[config.mk]
export PLATFORM = asap7
export DESIGN_NAME = seg_decoder
export DESIGN_NICKNAME = d
export VERILOG_FILES = /design/src/rtl/seg_decoder.sv
export SDC_FILE = /design/constraint.sdc
export NUM_CORES = 1
export LEC_CHECK = 0
export BUFFER_PORTS_ARGS = -buffer_cell BUFx2_ASAP7_75t_R
export CELL_PAD_IN_SITES_DETAIL_PLACEMENT = 1
export CELL_PAD_IN_SITES_GLOBAL_PLACEMENT = 2
export CORE_ASPECT_RATIO = 0.6
export CORE_MARGIN = 1.5
export CORE_UTILIZATION = 35
export CORNER = BC
export CTS_CLUSTER_DIAMETER = 30
export DETAILED_ROUTE_END_ITERATION = 16
export GPL_ROUTABILITY_DRIVEN = 0
export GPL_TIMING_DRIVEN = 0
export PLACE_DENSITY_LB_ADDON = 0.1
export SYNTH_ARGS = -nofsm -noshare
export SYNTH_HDL_FRONTEND = slang
export SYNTH_SLANG_ARGS = --single-unit
[constraint.sdc]
# times in ps, capacitances in fF
create_clock -name clock -period 360 [get_ports clock]
set_input_delay 18 -clock clock [delete_from_list [all_inputs] [get_ports clock]]
set_output_delay 18 -clock clock [all_outputs]
set_load 3 [all_outputs]
[src/rtl/seg_decoder.sv]
// seg_decoder: samples a multiplexed 7-segment display and rebuilds the 4-digit hex value it shows
module seg_decoder #(
    parameter int SETTLE  = 4,
    parameter int TIMEOUT = 1024
) (
    input  logic        clock,
    input  logic        reset,
    input  logic [7:0]  segments,
    input  logic [3:0]  digit,
    output logic [15:0] value,
    output logic [3:0]  dp,
    output logic        valid,
    output logic        frame_done,
    output logic        decode_err
);
    typedef enum logic {SETTLING, HELD} state_t;
    state_t state_q, state_d;
    logic [11:0] s1_q, s2_q, s3_q;
    logic [7:0]  cnt_q, cnt_d;
    logic [15:0] tcnt_q, tcnt_d;
    logic [15:0] nib_q, nib_d, value_q, value_d;
    logic [3:0]  dps_q, dps_d, bad_q, bad_d, seen_q, seen_d, dp_q, dp_d;
    logic        valid_q, valid_d, done_q, done_d, err_q, err_d;
    logic        changed, settle_hit, one_hot, capture, publish, expire;
    logic [3:0]  sel;
    logic [4:0]  dec;

    // returns {bad, nibble}; an unknown pattern yields nibble 0 with bad set
    function automatic logic [4:0] decode(input logic [6:0] p);
        case (p)
            7'h3F: decode = 5'h00;
            7'h06: decode = 5'h01;
            7'h5B: decode = 5'h02;
            7'h4F: decode = 5'h03;
            7'h66: decode = 5'h04;
            7'h6D: decode = 5'h05;
            7'h7D: decode = 5'h06;
            7'h07: decode = 5'h07;
            7'h7F: decode = 5'h08;
            7'h6F: decode = 5'h09;
            7'h77: decode = 5'h0A;
            7'h7C: decode = 5'h0B;
            7'h39: decode = 5'h0C;
            7'h5E: decode = 5'h0D;
            7'h79: decode = 5'h0E;
            7'h71: decode = 5'h0F;
            default: decode = 5'h10;
        endcase
    endfunction

    assign changed    = s2_q != s3_q;
    assign settle_hit = !changed && cnt_q == 8'(SETTLE - 1);
    assign sel        = ~s2_q[11:8];
    assign one_hot    = sel != 4'h0 && (sel & (sel - 4'h1)) == 4'h0;
    assign capture    = state_q == SETTLING && settle_hit && one_hot;
    assign publish    = seen_q == 4'hF;
    assign expire     = !capture && tcnt_q == 16'(TIMEOUT - 1);
    assign dec        = decode(~s2_q[6:0]);

    // two-flop synchroniser plus a third stage used only to detect input changes
    always_ff @(posedge clock or posedge reset) begin
        if (reset) begin
            s1_q <= '1;
            s2_q <= '1;
            s3_q <= '1;
        end else begin
            s1_q <= {digit, segments};
            s2_q <= s1_q;
            s3_q <= s2_q;
        end
    end

    // capture FSM: held after the input has been stable long enough, re-arm on any change
    always_comb begin
        state_d = changed ? SETTLING : settle_hit ? HELD : state_q;
    end

    // stability/timeout counters, slot capture and atomic frame publish
    always_comb begin
        cnt_d   = changed ? 8'h0 : cnt_q == 8'(SETTLE) ? cnt_q : cnt_q + 8'h1;
        tcnt_d  = (capture || expire) ? 16'h0 : tcnt_q + 16'h1;
        nib_d   = nib_q;
        dps_d   = dps_q;
        bad_d   = bad_q;
        seen_d  = seen_q;
        value_d = value_q;
        dp_d    = dp_q;
        err_d   = err_q;
        valid_d = valid_q;
        done_d  = publish;
        if (publish) begin
            value_d = nib_q;
            dp_d    = dps_q;
            err_d   = |bad_q;
            valid_d = 1'b1;
            seen_d  = 4'h0;
            bad_d   = 4'h0;
        end else if (expire) begin
            valid_d = 1'b0;
            seen_d  = 4'h0;
            bad_d   = 4'h0;
        end
        if (capture) begin
            for (int i = 0; i < 4; i++) begin
                if (sel[i]) begin
                    nib_d[4*i +: 4] = dec[3:0];
                    dps_d[i]        = ~s2_q[7];
                    bad_d[i]        = dec[4];
                    seen_d[i]       = 1'b1;
                end
            end
        end
    end

    // state registers
    always_ff @(posedge clock or posedge reset) begin
        if (reset) begin
            state_q <= SETTLING;
            cnt_q   <= '0;
            tcnt_q  <= '0;
            nib_q   <= '0;
            dps_q   <= '0;
            bad_q   <= '0;
            seen_q  <= '0;
            value_q <= '0;
            dp_q    <= '0;
            err_q   <= 1'b0;
            valid_q <= 1'b0;
            done_q  <= 1'b0;
        end else begin
            state_q <= state_d;
            cnt_q   <= cnt_d;
            tcnt_q  <= tcnt_d;
            nib_q   <= nib_d;
            dps_q   <= dps_d;
            bad_q   <= bad_d;
            seen_q  <= seen_d;
            value_q <= value_d;
            dp_q    <= dp_d;
            err_q   <= err_d;
            valid_q <= valid_d;
            done_q  <= done_d;
        end
    end

    assign value      = value_q;
    assign dp         = dp_q;
    assign valid      = valid_q;
    assign frame_done = done_q;
    assign decode_err = err_q;
endmodule

==> results of run 1 <==
-- metal layers --
layer / vias up / track usage [%]
M1: 1754 / -
M2: 2714 / 14.6
M3: 152 / 10.3
M4: 24 / 2.13
M5: 0 / 1.37
M6: 0 / 0
M7: - / 0
-- stage by stage --
stage | power, mW | std cells | setup WS (ps) | utilization, %
2_1_floorplan | 0.360 | 555 | 9.68 | -
3_3_place_gp | 0.369 | 671 | -97.6 | 41.2
3_5_place_dp | 0.372 | 673 | 94.2 | 41.5
4_1_cts | 0.649 | 739 | 90.3 | 44.3
5_1_grt | 0.667 | 740 | 82.3 | 44.3
6_report | 0.641 | 740 | 90.6 | 44.3
-- logic make-up (layout without fill, tap and decap cells) --
family	count (synthesis)	after routing
and+or+nand+nor	155	155
AOI/OAI and AO/OA	72	72
DFF	112	112
other	1	112
xor gates and xnor gates	22	22
buffers and inverters	82	187
-- critical path, delay by kind of cell, from the launching register on --
family | cells | cell delay [ps]
xor gates and xnor gates | 1 | 26
and+or+nand+nor | 5 | 154
buffers and inverters | 1 | 18
DFF | 1 | 57
-- sequential cells by signal (all words and copies together), names as in the netlist --
signal,count
frame_done,1
state_q,1
s1_q,12
value,16
tcnt_q,16
dps_q,4
s3_q,12
valid,1
dp,4
nib_q,16
decode_err,1
seen_q,4
cnt_q,8
s2_q,12
bad_q,4
-- where the power goes --
part	total (mW)	switching (mW)	internal (mW)
Combinational	0.0707	0.0400	0.0307
Clock	0.267	0.159	0.108
Sequential	0.304	0.00460	0.299
Total	0.641	0.204	0.437
-- synthesized netlist by cell type, types with 6 or more instances --
library cell	instances	share of area [%]
AND2x2	18	2.2
AND3x1	28	3.4
AND4x1	16	2.2
AO21x1	10	1.2
BUFx2	14	1.4
BUFx3	8	0.96
DFFASRHQNx1	112	58
INVx1	60	3.6
NAND2x1	51	6.1
NOR2x1	6	0.72
OA21x2	43	6.0
OAI21x1	10	1.6
OR3x1	9	1.1
XNOR2x2	13	2.9
XOR2x2	9	2.0
-- area by class of cell --
cell class	instances	area (um2)	share of cell area (%)
Buffer	22	1.72	1.94
Clock buffer	13	1.52	1.71
Clock inverter	3	0.292	0.328
Inverter	60	2.65	2.99
Multi-Input combinational cell	249	26.0	29.3
Sequential cell	112	42.5	47.8
Tap cell	80	2.33	2.63
Tie cell	112	4.90	5.51
Timing Repair Buffer	89	6.98	7.86
-- path summary, 6_finish.rpt --
path,end,slack [ps]
min reg2reg,s2_q[3],29
max in group asynchronous,s1_q[7],247
max,tcnt_q[15],91
min in group asynchronous,cnt_q[6],12
max reg2reg,tcnt_q[15],91
min,s1_q[9],11
==> results by group, run 1 <==
Status
  • Run status: finished clean

Timing
  • Final Hold Violating Endpoints: 0
  • Clk_skew: 4.23 ps
  • Max-Slew Margin vs Limit: 67.7%
  • Setup TNS: 0 ps
  • Worst slew pin tran: 103 ps
  • Fmax: 3710 MHz
  • Final min period: 269 ps
  • RSZ-0062 raised after global routing: false
  • # setup viols final: 0
  • Fin crit share: 74.8%
  • Hold slack: 10.9 ps
  • Max-slew violation count: 0

Setup path
  • Crit Path Max Fanout: 8
  • Critical R2R Launch: tcnt_q[0]
  • CP peak stage delay: 57 ps
  • Worst-path cell chain: OR4x2 > OR3x1 > BUFx3 > OR5x1 > OR3x1 > XOR2x2 > AND2x4
  • Crit-path slowest cell: DFFASRHQNx1
  • Setup crit end kind: flip-flop
  • Startpoint Class: flip-flop
  • Critical path origin: tcnt_q[0]
  • Critical path start-end classification: reg -> reg
  • Reg2reg path depth: 7
  • Critical path's most frequent cell: OR3x1
  • CP Data Required Time: 401 ps
  • CP Data Arrival Time: 310 ps

Layout
  • Most frequent cells in the layout: DFFASRHQNx1, TIEHIx1, BUFx2, INVx1, NAND2x1
  • Synthesis-to-finish area growth: 22.0%
  • # diodes: 0
  • Fill cell count: 1,246
  • Share of layout cells above drive strength 1: 34.2%
  • Final net count: 669
  • Design Area, Final: 88.9 um2

Drt
  • M4 wire length: 81 um
  • Wire per inst: 1.84 um
  • Number of DRC markers in iteration 0: 170
  • DRT antenna net count: 0
  • Vias per inst: 6.28
  • M2 Wirelength: 640 um
  • M3 routed WL: 616 um
  • Final wirelength: 1360 um
  • DRC viols: 0
  • Via count: 4,644
  • Top routing layer in use: M5
  • Drt pass-1 iters: 3

Worst hold path
  • HP Start: digit[1]
  • Min-delay worst type: in -> reg
  • Hold depth: 5

Floorplanning
  • Die area: 306 um2
  • Die width: 21.6 um
  • Ports: 37
  • Die Height: 14.2 um
  • Initial core utilization: 36.3%
  • Cell Rows: 40
  • Core Region: 201 um2

Synth
  • Adder-cell share of the synthesized area: 0%
  • Synth Instances: 444
  • Synth Warn #: 1
  • XOR/XNOR Fraction of Synth Area: 4.84%
  • Ys async rst share: 100%
  • Top FF cell, synth: DFFASRHQNx1
  • Syn avg cell area: 0.164 um2
  • Yosys reg bits: 112
  • Largest family of logic cells by synthesized area: simple AND/OR/NAND/NOR gates
  • Post-synthesis cell area: 72.8 um2
  • Area share of and/or/nand/nor cells after synthesis: 20.2%
  • Count of different cell masters after synthesis: 31
  • Register area share after synthesis: 58.3%
  • Post-synthesis compound-gate area fraction: 10.6%

CTS
  • CTS buffer count: 9
  • CTS tree: done
  • CTS-repair resized insts: 0
  • CTS H-tree lvls: 3
  • Clock sinks: 112
  • Setup Buffers After CTS: 0
  • Max clock buf depth: 2
  • Clk slew on worst S/H paths: 23 ps
  • Root buf cell: BUFx4
  • Hold_buf cts: 50
  • Clock latency on the worst-skew pair: 52 ps

Placed design
  • Placed inst area: 83.3 um2
  • Post-detail-place hpwl: 923 um
  • Number of port buffers: 36

Pwr
  • Peak VDD IR: 2.41 mV
  • Leak: 44.2 nW
  • P per Cell Area: 7220 mW/mm2

Global route
  • Vias in the first global route: 4,359
  • Global-route usage over all layers: 5.76%
  • Largest net degree at the start of global routing: 47
  • Global-route wire length before repair: 2250 um
  • GRT Residual Overflow: 0

Flow run
  • Max cap viols: 0
(Power assumes the default switching activity.)
==> run 2, diff against run 1 <==
==> constraint.sdc (replaced) <==
# times in ps, capacitances in fF
create_clock -name clock -period 240 [get_ports clock]
set_input_delay 12 -clock clock [delete_from_list [all_inputs] [get_ports clock]]
set_output_delay 12 -clock clock [all_outputs]
set_load 3 [all_outputs]
==> results by group, run 2 (same netlist as run 1, synthesis figures left out) <==
Setup path
  • Worst-path cell chain: OR4x2 > OR3x1 > BUFx3 > OR5x1 > OR3x1 > XOR2x2 > AND2x4
  • Crit Path Max Fanout: 8
  • Startpoint Class: flip-flop
  • Crit-path slowest cell: DFFASRHQNx1
  • Setup crit end kind: flip-flop
  • Top cell family by delay on the critical path: simple AND/OR/NAND/NOR gates
  • CP Data Arrival Time: 276 ps
  • Reg2reg path depth: 7
  • Critical path start-end classification: reg -> reg
  • CP peak stage delay: 46 ps
  • Critical path's most frequent cell: OR3x1
  • CP Data Required Time: 279 ps
  • Crit path buf inv count: 1
  • CP Depth: 7

Layout
  • Share of layout cells above drive strength 1: 36.8%
  • Final net count: 692
  • Fill cell count: 1,297
  • Most frequent cells in the layout: DFFASRHQNx1, TIEHIx1, BUFx2, INVx1, NAND2x1
  • Synthesis-to-finish area growth: 26.0%
  • # diodes: 0

Drt
  • M4 wire length: 77 um
  • DRT antenna net count: 0
  • Vias per inst: 6.19
  • M3 routed WL: 649 um
  • Wire per inst: 1.87 um
  • DRC viols: 0
  • Top routing layer in use: M5
  • M2 Wirelength: 673 um
  • Number of DRC markers in iteration 0: 185
  • Drt pass-1 iters: 3
  • Via count: 4,713
  • Final wirelength: 1420 um

Timing
  • Fmax: 4210 MHz
  • Max-slew violation count: 0
  • Fin crit share: 99.0%
  • # setup viols final: 0
  • Worst slew pin tran: 101 ps
  • Worst setup margin: 2.49 ps
  • Clk_skew: 4.01 ps
  • Final Hold Violating Endpoints: 0
  • RSZ-0062 raised after global routing: true
  • Final min period: 238 ps
  • Max-Slew Margin vs Limit: 68.5%

Floorplanning
  • Cell Rows: 40
  • Initial core utilization: 36.3%
  • Ports: 37
  • Die width: 21.6 um
  • Core Region: 201 um2
  • Die Height: 14.2 um
  • Die area: 306 um2

Status
  • Run status: finished clean

Pwr
  • Peak VDD IR: 3.88 mV
  • Total Power: 0.957 mW
  • Leak: 48.3 nW
  • P per Cell Area: 10,400 mW/mm2

CTS
  • CTS H-tree lvls: 3
  • CTS tree: done
  • Max clock buf depth: 2
  • Clock latency on the worst-skew pair: 52 ps
  • CTS buffer count: 9
  • Clk slew on worst S/H paths: 23 ps
  • Clock sinks: 112
  • Root buf cell: BUFx4

Worst hold path
  • Min-delay worst type: in -> reg
  • Hold depth: 5

Global route
  • Vias in the first global route: 4,564
  • Largest net degree at the start of global routing: 43
  • Global-route usage over all layers: 5.99%
  • GRT Residual Overflow: 0
  • Global-route wire length before repair: 2340 um

Placed design
  • Post-detail-place hpwl: 950 um
  • Number of port buffers: 36
  • Pre-CTS WS: -25.0 ps

Flow run
  • Max cap viols: 0
run 2: cell count changes in the layout (fill, tap and decap cells not counted), moves of 2 or more:
cell / delta
BUFx3: +17
BUFx6f: +9
BUFx2: -4
BUFx8: -2
run 2: cell type report:
type	instances	area, um2	share of cell area, %
Sequential cell	112	42.5	46.3
Multi-Input combinational cell	249	26.2	28.6
Timing Repair Buffer	112	9.03	9.84
Tie cell	112	4.90	5.34
Inverter	60	2.65	2.89
Buffer	22	2.45	2.67
Tap cell	80	2.33	2.54
Clock buffer	12	1.40	1.53
Clock inverter	3	0.292	0.318
run 2: worst register-to-register path, stage delays in order, from the launching register on:
cell and delay (ps):
DFFASRHQNx1 46, OR4x2 41, OR3x1 25, BUFx3 18, OR5x1 31, OR3x1 24, XOR2x2 26, AND2x4 13
run 2: what timing repair did:
item / CTS / global route
endpoints found under the setup margin: 19 / 30
setup buffers: 9 / 12
pin swaps: 1 / 1
endpoints found under the hold margin: 47 / 0
hold buffers: 52 / 0
gates cloned: 0 / 1
resized for setup: 9 / 12
run 2: worst paths after layout:
check | startpoint | to | slack [ps]
worst max-delay path | tcnt_q[1] | tcnt_q[15] | 2
worst min-delay path | segments[6] | s1_q[6] | 5
worst max register to register | tcnt_q[1] | tcnt_q[15] | 2
worst min register to register | s1_q[7] | s2_q[7] | 30
max in group asynchronous | reset | s3_q[6] | 146
min in group asynchronous | reset | tcnt_q[14] | 10
run 2: where the power goes:
group	total [mW]	leakage, nW	switching [mW]	internal (mW)
logic	0.115	35.0	0.0625	0.0521
registers	0.455	11.9	0.00636	0.449
clock network	0.388	1.34	0.235	0.152
total	0.957	48.3	0.304	0.653
run 2: metrics by stage:
step	hold WS, ps	TNS, ps	cells	util [%]	area [um2]
3_3_place_gp	13.1	-164	671	41.2	82.7
4_1_cts	1.76	0	749	44.8	89.9
2_1_floorplan	2.03	-10.8	555	-	77.7
6_report	4.94	0	762	45.7	91.8
3_5_place_dp	13.1	-165	673	41.5	83.3
5_1_grt	1.21	-3.18	762	45.7	91.8
run 2: layer usage:
metal	track usage (%)	vias to the layer above
M1	-	1798
M2	14.9	2765
M3	11.0	124
M4	2.29	26
M5	1.27	0
M6	0	0
M7	0	-
==> run 3, diff against run 2 <==
--- a/config.mk
+++ b/config.mk
@@ -17,6 +17,7 @@
 export GPL_ROUTABILITY_DRIVEN = 0
 export GPL_TIMING_DRIVEN = 0
 export PLACE_DENSITY_LB_ADDON = 0.1
+export SETUP_SLACK_MARGIN = 15.0
 export SYNTH_ARGS = -nofsm -noshare
 export SYNTH_HDL_FRONTEND = slang
 export SYNTH_SLANG_ARGS = --single-unit
==> results by group, run 3 (same netlist as run 1, synthesis figures left out) <==
Status
  • Run status: finished clean

Setup path
  • Critical path start-end classification: reg -> reg
  • Critical path's most frequent cell: OR3x1
  • Crit-path slowest cell: DFFASRHQNx1
  • FF-to-FF End: tcnt_q[15]
  • Worst-path cell chain: OR4x2 > OR3x1 > BUFx3 > OR5x1 > OR3x1 > XOR2x2 > AND2x4
  • Reg2reg path depth: 7
  • CP Data Arrival Time: 268 ps
  • Setup crit end kind: flip-flop
  • Critical R2R Launch: tcnt_q[0]
  • Worst reg2reg setup slack: 11 ps
  • CP peak stage delay: 46 ps
  • Startpoint Class: flip-flop
  • CP Data Required Time: 279 ps
  • Crit Path Max Fanout: 5

Drt
  • DRT antenna net count: 0
  • DRC viols: 0
  • Wire per inst: 1.82 um
  • Drt pass-1 iters: 2
  • Final wirelength: 1420 um
  • Number of DRC markers in iteration 0: 140
  • Vias per inst: 6.12
  • Via count: 4,795

Floorplanning
  • Die Height: 14.2 um
  • Core Region: 201 um2
  • Ports: 37
  • Die area: 306 um2
  • Initial core utilization: 36.3%
  • Cell Rows: 40
  • Die width: 21.6 um

Timing
  • Worst setup margin: 11.4 ps
  • Fin crit share: 95.2%
  • Final Hold Violating Endpoints: 0
  • Hold slack: 4.15 ps
  • Setup TNS: 0 ps
  • Final min period: 229 ps
  • RSZ-0062 raised after global routing: true
  • Max-slew violation count: 0
  • Max-Slew Margin vs Limit: 59.5%
  • Worst slew pin tran: 130 ps
  • Fmax: 4370 MHz
  • Clk_skew: 4.68 ps
  • # setup viols final: 0

Layout
  • Synthesis-to-finish area growth: 29.6%
  • Most frequent cells in the layout: DFFASRHQNx1, TIEHIx1, BUFx2, INVx1, NAND2x1
  • # diodes: 0
  • Final Non-Filler Cells: 784
  • Share of layout cells above drive strength 1: 39.3%
  • Design Area, Final: 94.4 um2
  • Final net count: 714

Global route
  • GRT Residual Overflow: 0
  • Vias in the first global route: 4,626
  • Largest net degree at the start of global routing: 52
  • Global-route wire length before repair: 2350 um
  • Global-route usage over all layers: 6.01%

Worst hold path
  • Hold depth: 5
  • Hold EP: s1_q[10]
  • Min-delay worst type: in -> reg
  • HP Start: digit[2]

Placed design
  • Pre-CTS WS: -22.7 ps
  • Placed inst area: 83.5 um2
  • Post-detail-place hpwl: 929 um
  • Placed insts: 673
  • Number of port buffers: 36

CTS
  • Root buf cell: BUFx4
  • CTS H-tree lvls: 3
  • CTS buffer count: 9
  • Clk slew on worst S/H paths: 23 ps
  • Max clock buf depth: 2
  • Clock latency on the worst-skew pair: 52 ps
  • CTS tree: done
  • Clock sinks: 112

Pwr
  • Peak VDD IR: 4.15 mV
  • P per Cell Area: 10,100 mW/mm2
  • Leak: 51.8 nW

Flow run
  • Max cap viols: 0
run 3: critical path, delay by kind of cell (launching register included):
| family | cells | cell delay (ps) |
|---|---|---|
| flip-flops | 1 | 46 |
| XOR/XNOR | 1 | 26 |
| AND/OR/NAND/NOR | 5 | 127 |
| buffers and inverters | 1 | 16 |
run 3: worst max path at each step:
stage / from / to / slack, ps / cells past startpoint
final: tcnt_q[0] / tcnt_q[15] / 11 / 7
after global routing: s2_q[8] / nib_q[12] / 5 / 10
after CTS: tcnt_q[2] / tcnt_q[15] / 13 / 7
after detailed placement: tcnt_q[0] / tcnt_q[15] / -23 / 7
after global placement: tcnt_q[0] / tcnt_q[15] / -22 / 7
after floorplan: tcnt_q[0] / tcnt_q[15] / -10 / 7
run 3: through the flow:
stage          total power, mW  utilization, %
6_report                 0.949            47.0
3_3_place_gp             0.553            41.3
5_1_grt                  0.987            47.0
4_1_cts                  0.960            46.6
3_5_place_dp             0.558            41.6
2_1_floorplan            0.540               -
run 3: per-layer routing:
metal  vias up  share of wire [%]  wire length, um  GRT usage, %
M2        2785                 46              653          14.7
M3         140                 46              656          11.3
M6           0                  0                0             0
M1        1841                  -                -             -
M7           -                  0                0             0
M4          29                5.8               82          2.08
M5           0                2.2               32          1.49
run 3: power by group:
part           internal [mW]  switching (mW)
clock network          0.139           0.236
logic                 0.0552          0.0639
registers              0.449         0.00572
total                  0.643           0.306
run 3: final cells by class:
class / instances / area, um2
Clock buffer: 11 / 1.27
Tap cell: 80 / 2.33
Sequential cell: 112 / 42.5
Inverter: 60 / 2.65
Fill cell: 1269 / 106
Buffer: 22 / 2.51
Multi-Input combinational cell: 249 / 26.7
Timing Repair Buffer: 134 / 11.2
Tie cell: 112 / 4.90
Clock inverter: 4 / 0.350
run 3: timing repair:
| item | CTS | global route |
|---|---|---|
| gates cloned | 1 | 0 |
| endpoints found under the hold margin | 58 | 0 |
| setup buffers | 35 | 7 |
| resized for setup | 21 | 5 |
| pin swaps | 9 | 12 |
| hold buffers | 53 | 0 |
| setup endpoints to repair | 37 | 35 |
